==> src/rtl/riscv_pkg.sv <==
// Shared RISC-V front-end types and constants: fetch FSM encoding, datapath
// width, PC increment and the IF/ID flush word.
package riscv_pkg;

   localparam int XLEN = 32;
   localparam logic [XLEN-1:0] PC_INC = 32'd4;
   localparam logic [XLEN-1:0] NOP_BUBBLE = 32'h0000_0000;

   typedef enum logic [1:0] {
      IDLE    = 2'd0,
      WAIT    = 2'd1,
      PRESENT = 2'd2,
      DROP    = 2'd3
   } fetch_state_e;

   // Instruction addresses are word aligned; low bits of any target are dropped.
   function automatic logic [XLEN-1:0] word_align(input logic [XLEN-1:0] a);
      return {a[XLEN-1:2], 2'b00};
   endfunction

endpackage

==> src/rtl/if_pc_reg.sv <==
// Program counter register with +4 incrementer and aligned redirect select.
// pc_next is exported so the fetch FSM can latch the same value pc will take.
module if_pc_reg
   import riscv_pkg::*;
#(
   parameter logic [XLEN-1:0] RESET_PC = 32'h0000_0000
) (
   input  logic            clk,
   input  logic            rst_n,
   input  logic            redirect,
   input  logic [XLEN-1:0] target,
   input  logic            advance,
   input  logic [XLEN-1:0] base,
   output logic [XLEN-1:0] pc,
   output logic [XLEN-1:0] pc_next,
   output logic [XLEN-1:0] base_inc
);

   assign base_inc = base + PC_INC;

   always_comb begin
      pc_next = pc;
      if (redirect)
         pc_next = word_align(target);
      else if (advance)
         pc_next = base_inc;
   end

   always_ff @(posedge clk or negedge rst_n) begin
      if (!rst_n)
         pc <= RESET_PC;
      else
         pc <= pc_next;
   end

endmodule

==> src/rtl/if_fetch.sv <==
// Instruction fetch stage: single-outstanding imem request, IF/ID output
// registers with stall hold, and branch redirect with stale-fetch discard.
module if_fetch
   import riscv_pkg::*;
#(
   parameter logic [XLEN-1:0] RESET_PC = 32'h0000_0000,
   parameter logic [XLEN-1:0] BUBBLE   = NOP_BUBBLE
) (
   input  logic            clk,
   input  logic            rst_n,
   input  logic            NextPCSrc_in,
   input  logic [XLEN-1:0] branch_target_in,
   input  logic            hazard_detection,
   output logic            imem_req,
   output logic [XLEN-1:0] imem_addr,
   input  logic            imem_ack,
   input  logic [XLEN-1:0] imem_rdata,
   output logic [XLEN-1:0] instruction_out,
   output logic [XLEN-1:0] pc_out_out,
   output logic [XLEN-1:0] sum_out_out,
   output logic            fetch_valid
);

   fetch_state_e    state;
   logic [XLEN-1:0] req_addr;
   logic [XLEN-1:0] pc;
   logic [XLEN-1:0] pc_next;
   logic [XLEN-1:0] req_inc;
   logic            redirect;
   logic            advance;

   // Redirects are meaningless before the first fetch has been launched.
   assign redirect = NextPCSrc_in && (state != IDLE);
   assign advance  = (state == WAIT) && imem_ack && !NextPCSrc_in;

   // Pure state decodes: no path from imem_ack back to the request.
   assign imem_req  = (state == WAIT) || (state == DROP);
   assign imem_addr = req_addr;

   if_pc_reg #(.RESET_PC(RESET_PC)) u_pc (
      .clk      (clk),
      .rst_n    (rst_n),
      .redirect (redirect),
      .target   (branch_target_in),
      .advance  (advance),
      .base     (req_addr),
      .pc       (pc),
      .pc_next  (pc_next),
      .base_inc (req_inc)
   );

   always_ff @(posedge clk or negedge rst_n) begin
      if (!rst_n) begin
         state           <= IDLE;
         req_addr        <= RESET_PC;
         instruction_out <= BUBBLE;
         pc_out_out      <= '0;
         sum_out_out     <= '0;
         fetch_valid     <= 1'b0;
      end else begin
         case (state)
            IDLE: begin
               req_addr <= pc;
               state    <= WAIT;
            end
            WAIT: begin
               if (NextPCSrc_in && imem_ack) begin
                  req_addr <= pc_next;
               end else if (NextPCSrc_in) begin
                  state <= DROP;
               end else if (imem_ack) begin
                  instruction_out <= imem_rdata;
                  pc_out_out      <= req_addr;
                  sum_out_out     <= req_inc;
                  fetch_valid     <= 1'b1;
                  state           <= PRESENT;
               end
            end
            PRESENT: begin
               // Redirect and consume both flush IF/ID; pc_next already
               // holds either the aligned target or the sequential pc.
               if (NextPCSrc_in || !hazard_detection) begin
                  instruction_out <= BUBBLE;
                  pc_out_out      <= '0;
                  sum_out_out     <= '0;
                  fetch_valid     <= 1'b0;
                  req_addr        <= pc_next;
                  state           <= WAIT;
               end
            end
            DROP: begin
               // Stale request stays on the bus until memory answers it.
               if (imem_ack) begin
                  req_addr <= pc_next;
                  state    <= WAIT;
               end
            end
            default: state <= IDLE;
         endcase
      end
   end

endmodule

==> config.mk <==
export PLATFORM = ihp-sg13g2
export DESIGN_NAME = if_fetch
export DESIGN_NICKNAME = d
export VERILOG_FILES = /design/src/rtl/riscv_pkg.sv /design/src/rtl/if_pc_reg.sv /design/src/rtl/if_fetch.sv
export SDC_FILE = /design/constraint.sdc
export NUM_CORES = 1
export LEC_CHECK = 0
export BUFFER_PORTS_ARGS = -buffer_cell sg13g2_buf_2
export CAP_MARGIN = 30
export CORE_MARGIN = 20
export CORE_UTILIZATION = 59
export DETAILED_ROUTE_END_ITERATION = 10
export GPL_TIMING_DRIVEN = 0
export PLACE_DENSITY_LB_ADDON = 0.3
export SLEW_MARGIN = 40
export SYNTH_ARGS = -nofsm -noshare
export SYNTH_HDL_FRONTEND = slang
export SYNTH_HIERARCHICAL = 1
export SYNTH_SLANG_ARGS = --single-unit
==> constraint.sdc <==
create_clock -name clk -period 5 [get_ports clk]
set_clock_uncertainty 0.15 [all_clocks]
set_input_delay 1 -clock clk [delete_from_list [all_inputs] [get_ports clk]]
set_output_delay 1 -clock clk [all_outputs]
set_load 0.005 [all_outputs]
Yosys cells after proc, flatten, opt, wreduce, memory -nomap -nowiden
Index checks and enable logic that the tools add are counted.
{"block": "word_totals", "word_cells": 62, "ff_bits": 163, "inputBits": 69, "out_inout_bits": 130}
{"block": "op_classes", "mux": 30, "n_reduce_logical": 14, "n_eq_ne": 10, "n_addsub": 1}
{"operator": "$mux W32", "n": 15}
{"operator": "$pmux W32 S2", "n": 3}
{"operator": "$pmux W32 S4", "n": 1}
{"operator": "$add A32 B3 Y32 const B", "n": 1}
{"operator": "$mux W2", "n": 5}
{"operator": "$ne A2 B2 Y1 const B", "n": 5}
{"operator": "$pmux W2 S4", "n": 1}
{"operator": "$reduce_and A5 Y1", "n": 1}
{"operator": "$eq A2 B2 Y1 const B", "n": 2}
{"operator": "$logic_and A1 B1 Y1", "n": 4}
{"operator": "$mux W1", "n": 4}
{"operator": "$reduce_and A4 Y1", "n": 1}
{"operator": "$reduce_bool A2 Y1", "n": 2}
{"operator": "$ne A3 B3 Y1 const B", "n": 1}
{"operator": "$reduce_and A3 Y1", "n": 1}
{"operator": "$eq A2 B1 Y1 const B", "n": 1}
{"operator": "$logic_not A1 Y1", "n": 2}
{"operator": "$logic_not A2 Y1", "n": 1}
{"operator": "$logic_or A1 B1 Y1", "n": 2}
{"operator": "$ne A2 B1 Y1 const B", "n": 1}
{"operator": "$pmux W1 S2", "n": 1}

Depth between registers and ports, before layout
Gate-level depths: netlist (run 1).
{"block": "logic_depth", "word_depth": 7, "depth_mapped": 13, "ltp_nobuf": 9}

Hierarchy
Netlist (run 1), hierarchy kept.
{"mod": "if_fetch", "n_inst": 1, "seq_area_each_um2": 6417.5, "area_per_inst_um2": 10481.8, "cells_each": 609}
{"mod": "if_pc_reg", "n_inst": 1, "seq_area_each_um2": 1567.6, "area_per_inst_um2": 3798.6, "cells_each": 243}

Worst setup path after synthesis (run 1)
OpenSTA, ideal clock, no wires.
{"block": "synth_path", "path_kind": "input-to-reg", "startpoint": "input port NextPCSrc_in", "endpoint": "register req_addr[26] (netlist: imem_addr[26])", "stages": 11, "setup_time_ns": 0.123, "path_slack_ns": 2.481, "t_arrival_ns": 2.246, "n_path_buf": 5, "required_time_ns": 4.727, "cell_sequence": "buf_4 -> nor3_2 -> buf_8 -> buf_1 -> buf_1 -> nand2_1 -> buf_1 -> o21ai_1 -> nor2b_1 -> a21oi_1 -> a21oi_1"}
{"block": "synth_between", "elab_chain_len": 6, "word_cells_on_any_way": 14, "cone_classes": "2 x eq/ne; 6 x mux; 6 x reduce/logical"}
{"item": "start, declared", "line_no": "if_fetch.sv:11", "rtl": "input logic NextPCSrc_in,"}
{"item": "$logic_not A1 Y1 (*)", "line_no": "if_fetch.sv:34", "rtl": "assign advance = (state == WAIT) && imem_ack && !NextPCSrc_in;"}
{"item": "$logic_and A1 B1 Y1 (*)", "line_no": "if_fetch.sv:34"}
{"item": "named net advance", "line_no": "if_fetch.sv:30", "rtl": "logic advance;"}
{"item": "$mux W32 (*)", "line_no": "if_pc_reg.sv:25", "rtl": "else if (advance)"}
{"item": "$mux W32 (*)", "line_no": "if_pc_reg.sv:23", "rtl": "if (redirect)"}
{"item": "named net pc_next[26]", "line_no": "if_fetch.sv:27", "rtl": "logic [XLEN-1:0] pc_next;"}
{"item": "$mux W32 (on tied branches)", "line_no": "if_fetch.sv:93, if_fetch.sv:67, if_fetch.sv:82"}
{"item": "$pmux W32 S4 (*)", "line_no": "if_fetch.sv:61", "rtl": "case (state)"}
{"item": "end signal, assigned", "line_no": "if_fetch.sv:63", "rtl": "req_addr <= pc;"}
{"item": "end signal, assigned", "line_no": "if_fetch.sv:68", "rtl": "req_addr <= pc_next;"}
{"item": "end signal, assigned", "line_no": "if_fetch.sv:94", "rtl": "req_addr <= pc_next;"}
{"item": "end, declared", "line_no": "if_fetch.sv:25", "rtl": "logic [XLEN-1:0] req_addr;"}
Mark *: on every way through the listed nets, which the timed path passes. The rest lies on a longest branch. The select of a mux whose other input is x is not followed.
A chain may end at the register's enable or synchronous reset.

Worst setup path after layout (run 1)
{"block": "layout_path", "startpoint": "input port imem_ack", "endpoint": "register req_addr[24] (netlist: imem_addr[24])"}
{"block": "layout_between", "elab_chain_len": 6, "word_cells_on_any_way": 12, "cone_classes": "2 x eq/ne; 6 x mux; 4 x reduce/logical"}
{"item": "start, declared", "line_no": "if_fetch.sv:16", "rtl": "input logic imem_ack,"}
{"item": "$logic_and A1 B1 Y1 (*) (2 in series)", "line_no": "if_fetch.sv:34"}
{"item": "named net advance", "line_no": "if_fetch.sv:30"}
{"item": "$mux W32 (*)", "line_no": "if_pc_reg.sv:25"}
{"item": "$mux W32 (*)", "line_no": "if_pc_reg.sv:23"}
{"item": "named net pc_next[24]", "line_no": "if_fetch.sv:27"}
{"item": "$mux W32 (on tied branches)", "line_no": "if_fetch.sv:93, if_fetch.sv:67, if_fetch.sv:82"}
{"item": "$pmux W32 S4 (*)", "line_no": "if_fetch.sv:61"}
Marks and branches as above.

==> results of run 1 <==
-- area by class of cell --
class,count,area share (%)
plain buffers,55,4.398
clock buffers,49,8.287
clock inverters,3,0.08996
inverters,115,3.459
multi-input cells,519,26.83
flip-flops and latches,163,43.99
repair buffers,275,12.94
-- layer usage --
layer	part of all wire, %	track usage [%]	vias to the layer above	wire length, um
Metal4	5.5	0.6474	5	1955
Metal2	48	30.01	3432	17340
Metal1	-	-	3574	-
Metal5	0.075	0	-	27
Metal3	46	20.01	295	16470
-- critical path, cell delays in order --
cell	delay [ns]
buf_2	0.08
nand2b_2	0.07
nor3_2	0.11
buf_8	0.12
buf_1	0.10
buf_1	0.14
buf_1	0.14
buf_1	0.26
nand2_1	0.22
buf_1	0.18
buf_1	0.20
o21ai_1	0.22
nor2b_1	0.14
a21oi_1	0.05
a21oi_1	0.09
-- worst paths after layout --
| kind | from | to | slack, ns | cells past startpoint |
|---|---|---|---|---|
| min in group asynchronous | rst_n | imem_addr[7] | 0.99 | 3 |
| max reg2reg | state[0] | imem_addr[24] | 2.11 | 17 |
| max | imem_ack | imem_addr[24] | 1.97 | 15 |
| min | pc_out_out[24] | pc_out_out[24] | 0.15 | 2 |
| min reg2reg | pc_out_out[24] | pc_out_out[24] | 0.15 | 2 |
| max in group asynchronous | rst_n | sum_out_out[24] | 3.06 | 6 |
-- report_power, final --
part           internal, mW  total (mW)  switching [mW]
Combinational         0.454       0.927           0.473
Sequential             2.31        2.51           0.203
Clock                 0.950        1.38           0.432
Total                  3.71        4.82            1.11
-- registers in the layout, indices dropped and copies added (netlist names) --
| name | cells |
|---|---|
| instruction_out | 32 |
| u_pc/pc | 32 |
| imem_addr | 32 |
| pc_out_out | 32 |
| state | 2 |
| sum_out_out | 32 |
| fetch_valid | 1 |
-- logic make-up (layout without fill, tap and decap cells) --
| kind of cell | Yosys count | count (layout) | share of synthesized area [%] |
|---|---|---|---|
| mux | 13 | 13 | 1.652 |
| xor+xnor | 27 | 27 | 2.744 |
| buf+inv | 170 | 497 | 9.987 |
| compound gates | 212 | 212 | 13.75 |
| flops | 163 | 163 | 55.92 |
| simple gates | 267 | 267 | 15.95 |
-- layout by cell type, fill, tap and decap left out, types with 11 or more instances in the layout --
cell and n:
buf_2 212, dfrbpq_1 163, o21ai_1 122, nand2_1 121
inv_1 117, buf_1 101, a21oi_1 69, buf_8 43
nor2_1 43, nor2b_1 37, buf_16 21, a22oi_1 20
nand4_1 17, xnor2_1 14, xor2_1 13, mux2_1 13
nand3_1 11
-- through the flow --
stage	instances	cell area [um^2]	hold WS, ns
after floorplan	852	14280	0.1336
after global placement	1047	16050	0.1351
after detailed placement	1127	16630	0.1385
after CTS	1179	18150	0.1479
after global routing	1179	18150	0.1609
final	1179	18150	0.1467
==> impl_metrics.json, run 1 <==
{
  "period_needed_ns": 3.030,
  "synth_top_cell_area_share_pct": 55.92,
  "hold_buffers": 0,
  "wl_per_cell_um": 30.37,
  "total_power_mw": 4.821,
  "io_pins": 199,
  "grt_pass1_vias": 7344,
  "utilization_pct": 77.43,
  "drc": 0,
  "p_leak_nw": 474.1,
  "h-tree-depth": 5,
  "syn2layout_area_growth_pct": 27.10,
  "start_util_pct": 60.92,
  "ctsResizeCount": 0,
  "pwr_density_cell_nw_per_um2": 265.6,
  "drt_iter0_markers": 608,
  "grt_max_degree": 17,
  "violations": "fanout limit",
  "io_buffers": 195,
  "coreArea_um2": 23440,
  "gp_congestion": 0.6117,
  "cts_tree": "done",
  "root_buffer": "buf_8",
  "grt_pass1_wl_mm": 53.88,
  "drive_gt1_share_pct": 24.09,
  "final.period_utilization_pct": 60.60,
  "tightest_slew_ns": 0.4699,
  "hold_violations": 0,
  "ys.flop_type": "dfrbpq_1",
  "setup_viol": 0,
  "dp_hpwl_mm": 27.33,
  "multi_input_area_um2": 4870,
  "crit_required_ns": 5.09,
  "cp-end-kind": "flip-flop",
  "syn_inst": 852,
  "detail-route-antenna-nets": 0,
  "clock_sink_count": 163,
  "cts_setup_buffers": 0,
  "crit_arrival_ns": 3.12,
  "ys_types": 32,
  "clock_latency_ns": 0.37,
  "yosysWarnings": 4,
  "max_slew_margin_pct": 81.26,
  "cts_buffers": 49,
  "std_cell_rows": 40,
  "viasPerCell": 6.197,
  "dieArea_um2": 38250,
  "setup.worst_path.start_class": "input pin",
  "pre_cts_ws_ns": 1.745,
  "maxSlewViolCount": 0,
  "fin_ws_ns": 1.970,
  "grt-ovfl-total": 0,
  "nFillCells": 993,
  "die_x_um": 195.6,
  "status": "finished, violations left",
  "setup_tns_ns": 0,
  "hold_path.class": "flip-flop to flip-flop",
  "synth.cell_area_um2": 14280,
  "clk_pin_slew_ns": 0.02,
  "antenna_found_initial": 0,
  "antenna_cells": 0,
  "fmax_ghz": 0.3300,
  "ir_worst_vdd_mv": 4.149,
  "crit_path_max_fanout": 8,
  "fin_nets": 1247,
  "dr.pass1.iters": 5,
  "die_h_um": 195.6,
  "drv_fanout": 1,
  "wirelength_mm": 35.80,
  "yosysMostFrequentCell": "dfrbpq_1",
  "vias": 7306,
  "ys_seq_area_share_pct": 55.92,
  "synth_area_leaders": "dfrbpq_1 (56%), o21ai_1 (7.8%), nand2_1 (6.1%)",
  "grt_usage_pct": 12.38,
  "maxCapViolations": 0,
  "avgSynthCellArea_um2": 16.76,
  "ff_latch_area_um2": 7985,
  "path_class": "input pin to flip-flop",
  "rsz0062_at_grt": "false",
  "synth_common_cells": "dfrbpq_1 (163), o21ai_1 (122), nand2_1 (121)",
  "clock_path_buffers": 3,
  "taps": 0,
  "ys_seq_elements": 163,
  "synth_top_area_cell": "dfrbpq_1",
  "mappedNetlistNets": 921
}
Power figures use the tool's default switching activity.
==> run 2, diff against run 1 <==
- CORE_UTILIZATION: 59 -> 49
- clock period: 5 -> 2.54 ns (I/O delays scaled with it)
==> run 2 against run 1 <==
Against the previous run:
- the run still ends with fanout limit unresolved
- largest power group unchanged
- design area up 0.30%
- utilization is 13 points lower
- power is 96% higher
- worst hold slack got worse by 0.0041 ns
- sequential power rose by 97%
- final cell count up 0.17%
- register-to-register slack worse by 2.0 ns
- clock power up 97%
- count of clock-buffer cells in the layout stayed put
- first-iteration DRC count shrank 32%
- combinational power increased by 95%
==> impl_metrics.json, run 2 (same netlist as run 1, synthesis figures left out) <==
{
  "combPwrFrac_pct": 19.1,
  "std_cell_rows": 44,
  "metal2_length_mm": 17.66,
  "layout_common_cells": "buf_2 (217), dfrbpq_1 (163), o21ai_1 (122)",
  "p_leak_nw": 763.6,
  "max_slew_margin_pct": 78.44,
  "die_h_um": 210.7,
  "utilization_pct": 64.24,
  "grt_util_metal3_pct": 17.73,
  "wl_per_cell_um": 30.30,
  "vias": 7132,
  "final.period_utilization_pct": 94.15,
  "internal_power_mw": 7.314,
  "hold_violations": 0,
  "clock_path_buffers": 3,
  "dr.pass1.iters": 4,
  "cts_tree": "done",
  "whs_path_depth": 3,
  "root_buffer": "buf_8",
  "coreArea_um2": 28340,
  "wl_metal3_mm": 16.85,
  "taps": 0,
  "grt_max_degree": 17,
  "gp_congestion": 0.5466,
  "r2r_cells": 18,
  "viasPerCell": 6.039,
  "grt_util_metal4_pct": 0.1193,
  "r2r_start": "state[0]",
  "grt_usage_pct": 10.63,
  "wirelength_mm": 35.79,
  "hold_path_end": "instruction_out[28]",
  "start_util_pct": 50.39,
  "hold_buffers": 0,
  "h-tree-depth": 5,
  "fmax_ghz": 0.4182,
  "grt_pass1_wl_mm": 53.89,
  "multi_input_area_um2": 4877,
  "drc": 0,
  "maxCapViolations": 0,
  "maxSlewViolCount": 0,
  "io_buffers": 195,
  "die_x_um": 210.7,
  "dieArea_um2": 44400,
  "swShare_pct": 22.79,
  "drv_fanout": 1,
  "io_pins": 199,
  "pwr_density_cell_nw_per_um2": 520.3,
  "clkPwrFrac_pct": 28.7,
  "setup_viol": 0,
  "dp_hpwl_mm": 27.93,
  "detail-route-antenna-nets": 0,
  "syn2layout_area_growth_pct": 27.48,
  "fin_hold_ws_ns": 0.1426,
  "metal4_length_mm": 1.253,
  "antenna_found_initial": 0,
  "rsz0062_at_grt": "false",
  "p_seq_share_pct": 52.1,
  "period_needed_ns": 2.391,
  "crit_required_ns": 2.63,
  "clk_pin_slew_ns": 0.03,
  "crit_path_max_fanout": 8,
  "min-delay-start": "imem_rdata[28]",
  "metal2_usage_pct": 25.54,
  "path_class": "flip-flop to flip-flop",
  "clock_sink_count": 163,
  "busiest_layer": "Metal2",
  "p_sw_mw": 2.158,
  "drive_gt1_share_pct": 24.98,
  "final_common_cell": "buf_2",
  "fin_nets": 1249,
  "ff_latch_area_um2": 7985,
  "antenna_cells": 0,
  "drt_iter0_markers": 413,
  "clock_latency_ns": 0.37,
  "cp-end-kind": "flip-flop",
  "grt-ovfl-total": 0,
  "crit_arrival_ns": 2.49,
  "violations": "fanout limit",
  "ir_worst_vdd_mv": 7.332,
  "tightest_slew_ns": 0.5405,
  "r2r_slack_ns": 0.15,
  "grt_pass1_vias": 7384,
  "setup.worst_path.start_class": "flip-flop",
  "regToRegEndpoint": "imem_addr[22]",
  "hold_path.class": "input pin to flip-flop",
  "status": "finished, violations left",
  "cts_buffers": 49,
  "nFillCells": 1436
}
==> run 2: power groups by stage <==
stage / clock, mW / sequential (mW) / combinational (mW)
after floorplan: 0 / 4.89 / 0.852
after global placement: 0 / 4.96 / 1.72
after detailed placement: 0 / 4.96 / 1.82
after CTS: 2.74 / 4.94 / 1.83
after global routing: 2.87 / 5.01 / 2.02
final: 2.72 / 4.94 / 1.81
==> run 2: timing repair <==
| action | CTS | global route |
|---|---|---|
| setup buffers | 0 | 2 |
| cloned | 0 | 0 |
| pin swaps | 0 | 2 |
| setup endpoints to repair | 21 | 18 |
| gates resized for setup | 5 | 8 |
==> run 2: final cells by class <==
| cell class | instances | area share (%) |
|---|---|---|
| buffer | 55 | 4.385 |
| timing repair buffer | 277 | 13.16 |
| clock inverter | 3 | 0.08969 |
| sequential | 163 | 43.86 |
| inverter | 115 | 3.458 |
| clock buffer | 49 | 8.262 |
| multi-input combinational | 519 | 26.79 |
==> run 2: per-layer routing <==
layer / share of wire [%] / vias to the layer above
Metal5: 0.087 / -
Metal1: - / 3573
Metal3: 47 / 206
Metal2: 49 / 3346
Metal4: 3.5 / 7
==> run 2: how the worst max path moves through the flow <==
stage | start | slack [ns] | to | cells past startpoint
global route | state[0] | 0.01 | imem_addr[17] | 18
finish | state[0] | 0.15 | imem_addr[22] | 18
detailed placement | state[0] | -0.26 | imem_addr[21] | 18
floorplan | NextPCSrc_in | 0.51 | imem_addr[26] | 11
global placement | rst_n | -0.41 | instruction_out[25] | 1
CTS | state[0] | 0.01 | imem_addr[21] | 18
==> run 2: worst max-delay path: stages (launching register included) <==
cell and delay, ns:
dfrbpq_1 0.19, buf_8 0.09, nor2_1 0.11, buf_2 0.13
buf_2 0.14, buf_2 0.13, buf_4 0.13, nor2b_1 0.04
buf_1 0.07, buf_2 0.12, nor2_2 0.12, buf_4 0.16
buf_1 0.13, buf_4 0.15, a22oi_1 0.07, o21ai_1 0.08
nor2b_1 0.14, a21oi_1 0.05, a21oi_1 0.07
==> run 2: per-stage QoR <==
step | setup TNS [ns] | cells | instance area [um^2] | power [mW] | worst slack (ns)
after floorplan | 0 | 852 | 14280 | 5.737 | 0.5127
after global placement | -57.26 | 1047 | 16050 | 6.682 | -0.4089
after detailed placement | -2.713 | 1127 | 16630 | 6.778 | -0.2562
after CTS | 0 | 1179 | 18160 | 9.519 | 0.01293
after global routing | 0 | 1181 | 18210 | 9.895 | 0.01017
final | 0 | 1181 | 18210 | 9.473 | 0.1485
==> run 3, diff against run 2 <==
- CTS_BUF_LIST: unset -> sg13g2_buf_16
==> run 3 against run 2 <==
Against the previous run:
- the flow still finishes with violations (fanout limit)
- via count increased by 0.86%
- utilization up 2.5 points
- sequential share of layout area is 1.7 points lower
- largest cell class unchanged
- highest routed layer unchanged
==> impl_metrics.json, run 3 (same netlist as run 1, synthesis figures left out) <==
{
  "path_class": "flip-flop to flip-flop",
  "drv_fanout": 1,
  "maxCapViolations": 0,
  "coreArea_um2": 28340,
  "grt_max_degree": 17,
  "io_pins": 199,
  "metal4_length_mm": 1.506,
  "syn2layout_area_growth_pct": 32.54,
  "std_cell_rows": 44,
  "final.period_utilization_pct": 93.08,
  "grt_pass1_wl_mm": 54.40,
  "rsz0062_at_grt": "false",
  "pwr_density_cell_nw_per_um2": 558.3,
  "grt-ovfl-total": 0,
  "crit_path_max_fanout": 8,
  "io_buffers": 195,
  "clk_pin_slew_ns": 0.02,
  "wl_metal3_mm": 16.86,
  "dieArea_um2": 44400,
  "wirelength_mm": 36.05,
  "clock_latency_ns": 0.29,
  "max_stage_delay_ns": 0.19,
  "path_delay_family": "buffers and inverters",
  "maxSlewViolCount": 0,
  "gp_congestion": 0.5466,
  "die_x_um": 210.7,
  "antenna_cells": 0,
  "setup_tns_ns": 0,
  "crit_arrival_ns": 2.37,
  "start_util_pct": 50.39,
  "antenna_found_initial": 0,
  "status": "finished, violations left",
  "crit_required_ns": 2.54,
  "taps": 0,
  "fin_nets": 1249,
  "setup.worst_path.start_class": "flip-flop",
  "hold_violations": 0,
  "drive_gt1_share_pct": 25.06,
  "timing.critical_path.mode_cell": "buf_2",
  "h-tree-depth": 5,
  "metal2_length_mm": 17.66,
  "drc": 0,
  "max_slew_margin_pct": 78.98,
  "violations": "fanout limit",
  "setup_viol": 0,
  "drt_iter0_markers": 376,
  "crit_chain": "buf_8, nor2_2, buf_2, buf_2, buf_2, buf_4, nor2b_1, buf_1, buf_2, nor2_2, buf_4, buf_1, buf_4, a22oi_1, o21ai_1, nor2b_1, a21oi_1, a21oi_1",
  "grt_usage_pct": 10.73,
  "tightest_slew_ns": 0.5270,
  "clock_sink_count": 163,
  "dp_hpwl_mm": 27.93,
  "hold_buffers": 0,
  "die_h_um": 210.7,
  "clock_path_buffers": 3,
  "cts_buffers": 49,
  "p_leak_nw": 743.4,
  "cp-end-kind": "flip-flop",
  "crit_buf_inv": 10,
  "layout_common_cells": "buf_2 (217), dfrbpq_1 (163), o21ai_1 (122)",
  "grt_pass1_vias": 7424,
  "viasPerCell": 6.091,
  "ir_worst_vdd_mv": 8.690,
  "fmax_ghz": 0.4230,
  "dr.pass1.iters": 5,
  "detail-route-antenna-nets": 0,
  "hold_path.class": "flip-flop to flip-flop",
  "final_common_cell": "buf_2",
  "vias": 7193,
  "root_buffer": "buf_16",
  "period_needed_ns": 2.364,
  "total_power_mw": 10.57,
  "wl_per_cell_um": 30.52,
  "cts_tree": "done",
  "cp_slowest_cell": "dfrbpq_1"
}
## run 3: final timing paths
| kind | startpoint | to | slack [ns] | cells past startpoint |
|---|---|---|---|---|
| min reg2reg | pc_out_out[16] | pc_out_out[16] | 0.14 | 2 |
| min | pc_out_out[16] | pc_out_out[16] | 0.14 | 2 |
| max | state[0] | imem_addr[19] | 0.18 | 18 |
| min in group asynchronous | rst_n | sum_out_out[3] | 0.62 | 3 |
| max reg2reg | state[0] | imem_addr[19] | 0.18 | 18 |
| max in group asynchronous | rst_n | imem_addr[16] | 0.99 | 5 |
## run 3: area by class of cell
type / count / area, um^2
Inverter: 115 / 629.6
Clock buffer: 49 / 2223
Buffer: 55 / 798.3
Sequential cell: 163 / 7985
Fill cell: 1368 / 9413
Clock inverter: 3 / 16.33
Multi-Input combinational cell: 519 / 4881
Timing Repair Buffer: 277 / 2395
## run 3: metal layers
layer / track usage [%] / share of wire (%) / vias up
Metal1: - / - / 3584
Metal2: 25.92 / 49 / 3373
Metal3: 17.74 / 47 / 231
Metal4: 0.1591 / 4.2 / 5
Metal5: 0 / 0.067 / -
## run 3: per-stage QoR
stage,cells,cell area (um^2),hold WS [ns],util (%),setup slack (ns)
4_1_cts,1179,18890,0.1461,66.66,0.03860
2_1_floorplan,852,14280,0.1336,-,0.5127
6_report,1181,18930,0.1444,66.79,0.1758
5_1_grt,1181,18930,0.1583,66.79,0.06251
3_5_place_dp,1127,16630,0.1376,58.68,-0.2562
3_3_place_gp,1047,16050,0.1361,56.63,-0.4089
## run 3: report_power, final
| part | internal [mW] | switching (mW) |
|---|---|---|
| Clock | 2.79 | 1.02 |
| Sequential | 4.55 | 0.390 |
| Combinational | 0.899 | 0.918 |
## run 3: repair_timing
action	CTS	global route
endpoints found under the setup margin	21	18
setup buffers	0	2
endpoints found under the hold margin	0	0
gates resized for setup	8	6
pin swaps	0	1
## run 3: worst min-delay path, stage by stage (launching register included)
cell and delay, ns:
dfrbpq_1 0.17, inv_1 0.03, o21ai_1 0.05
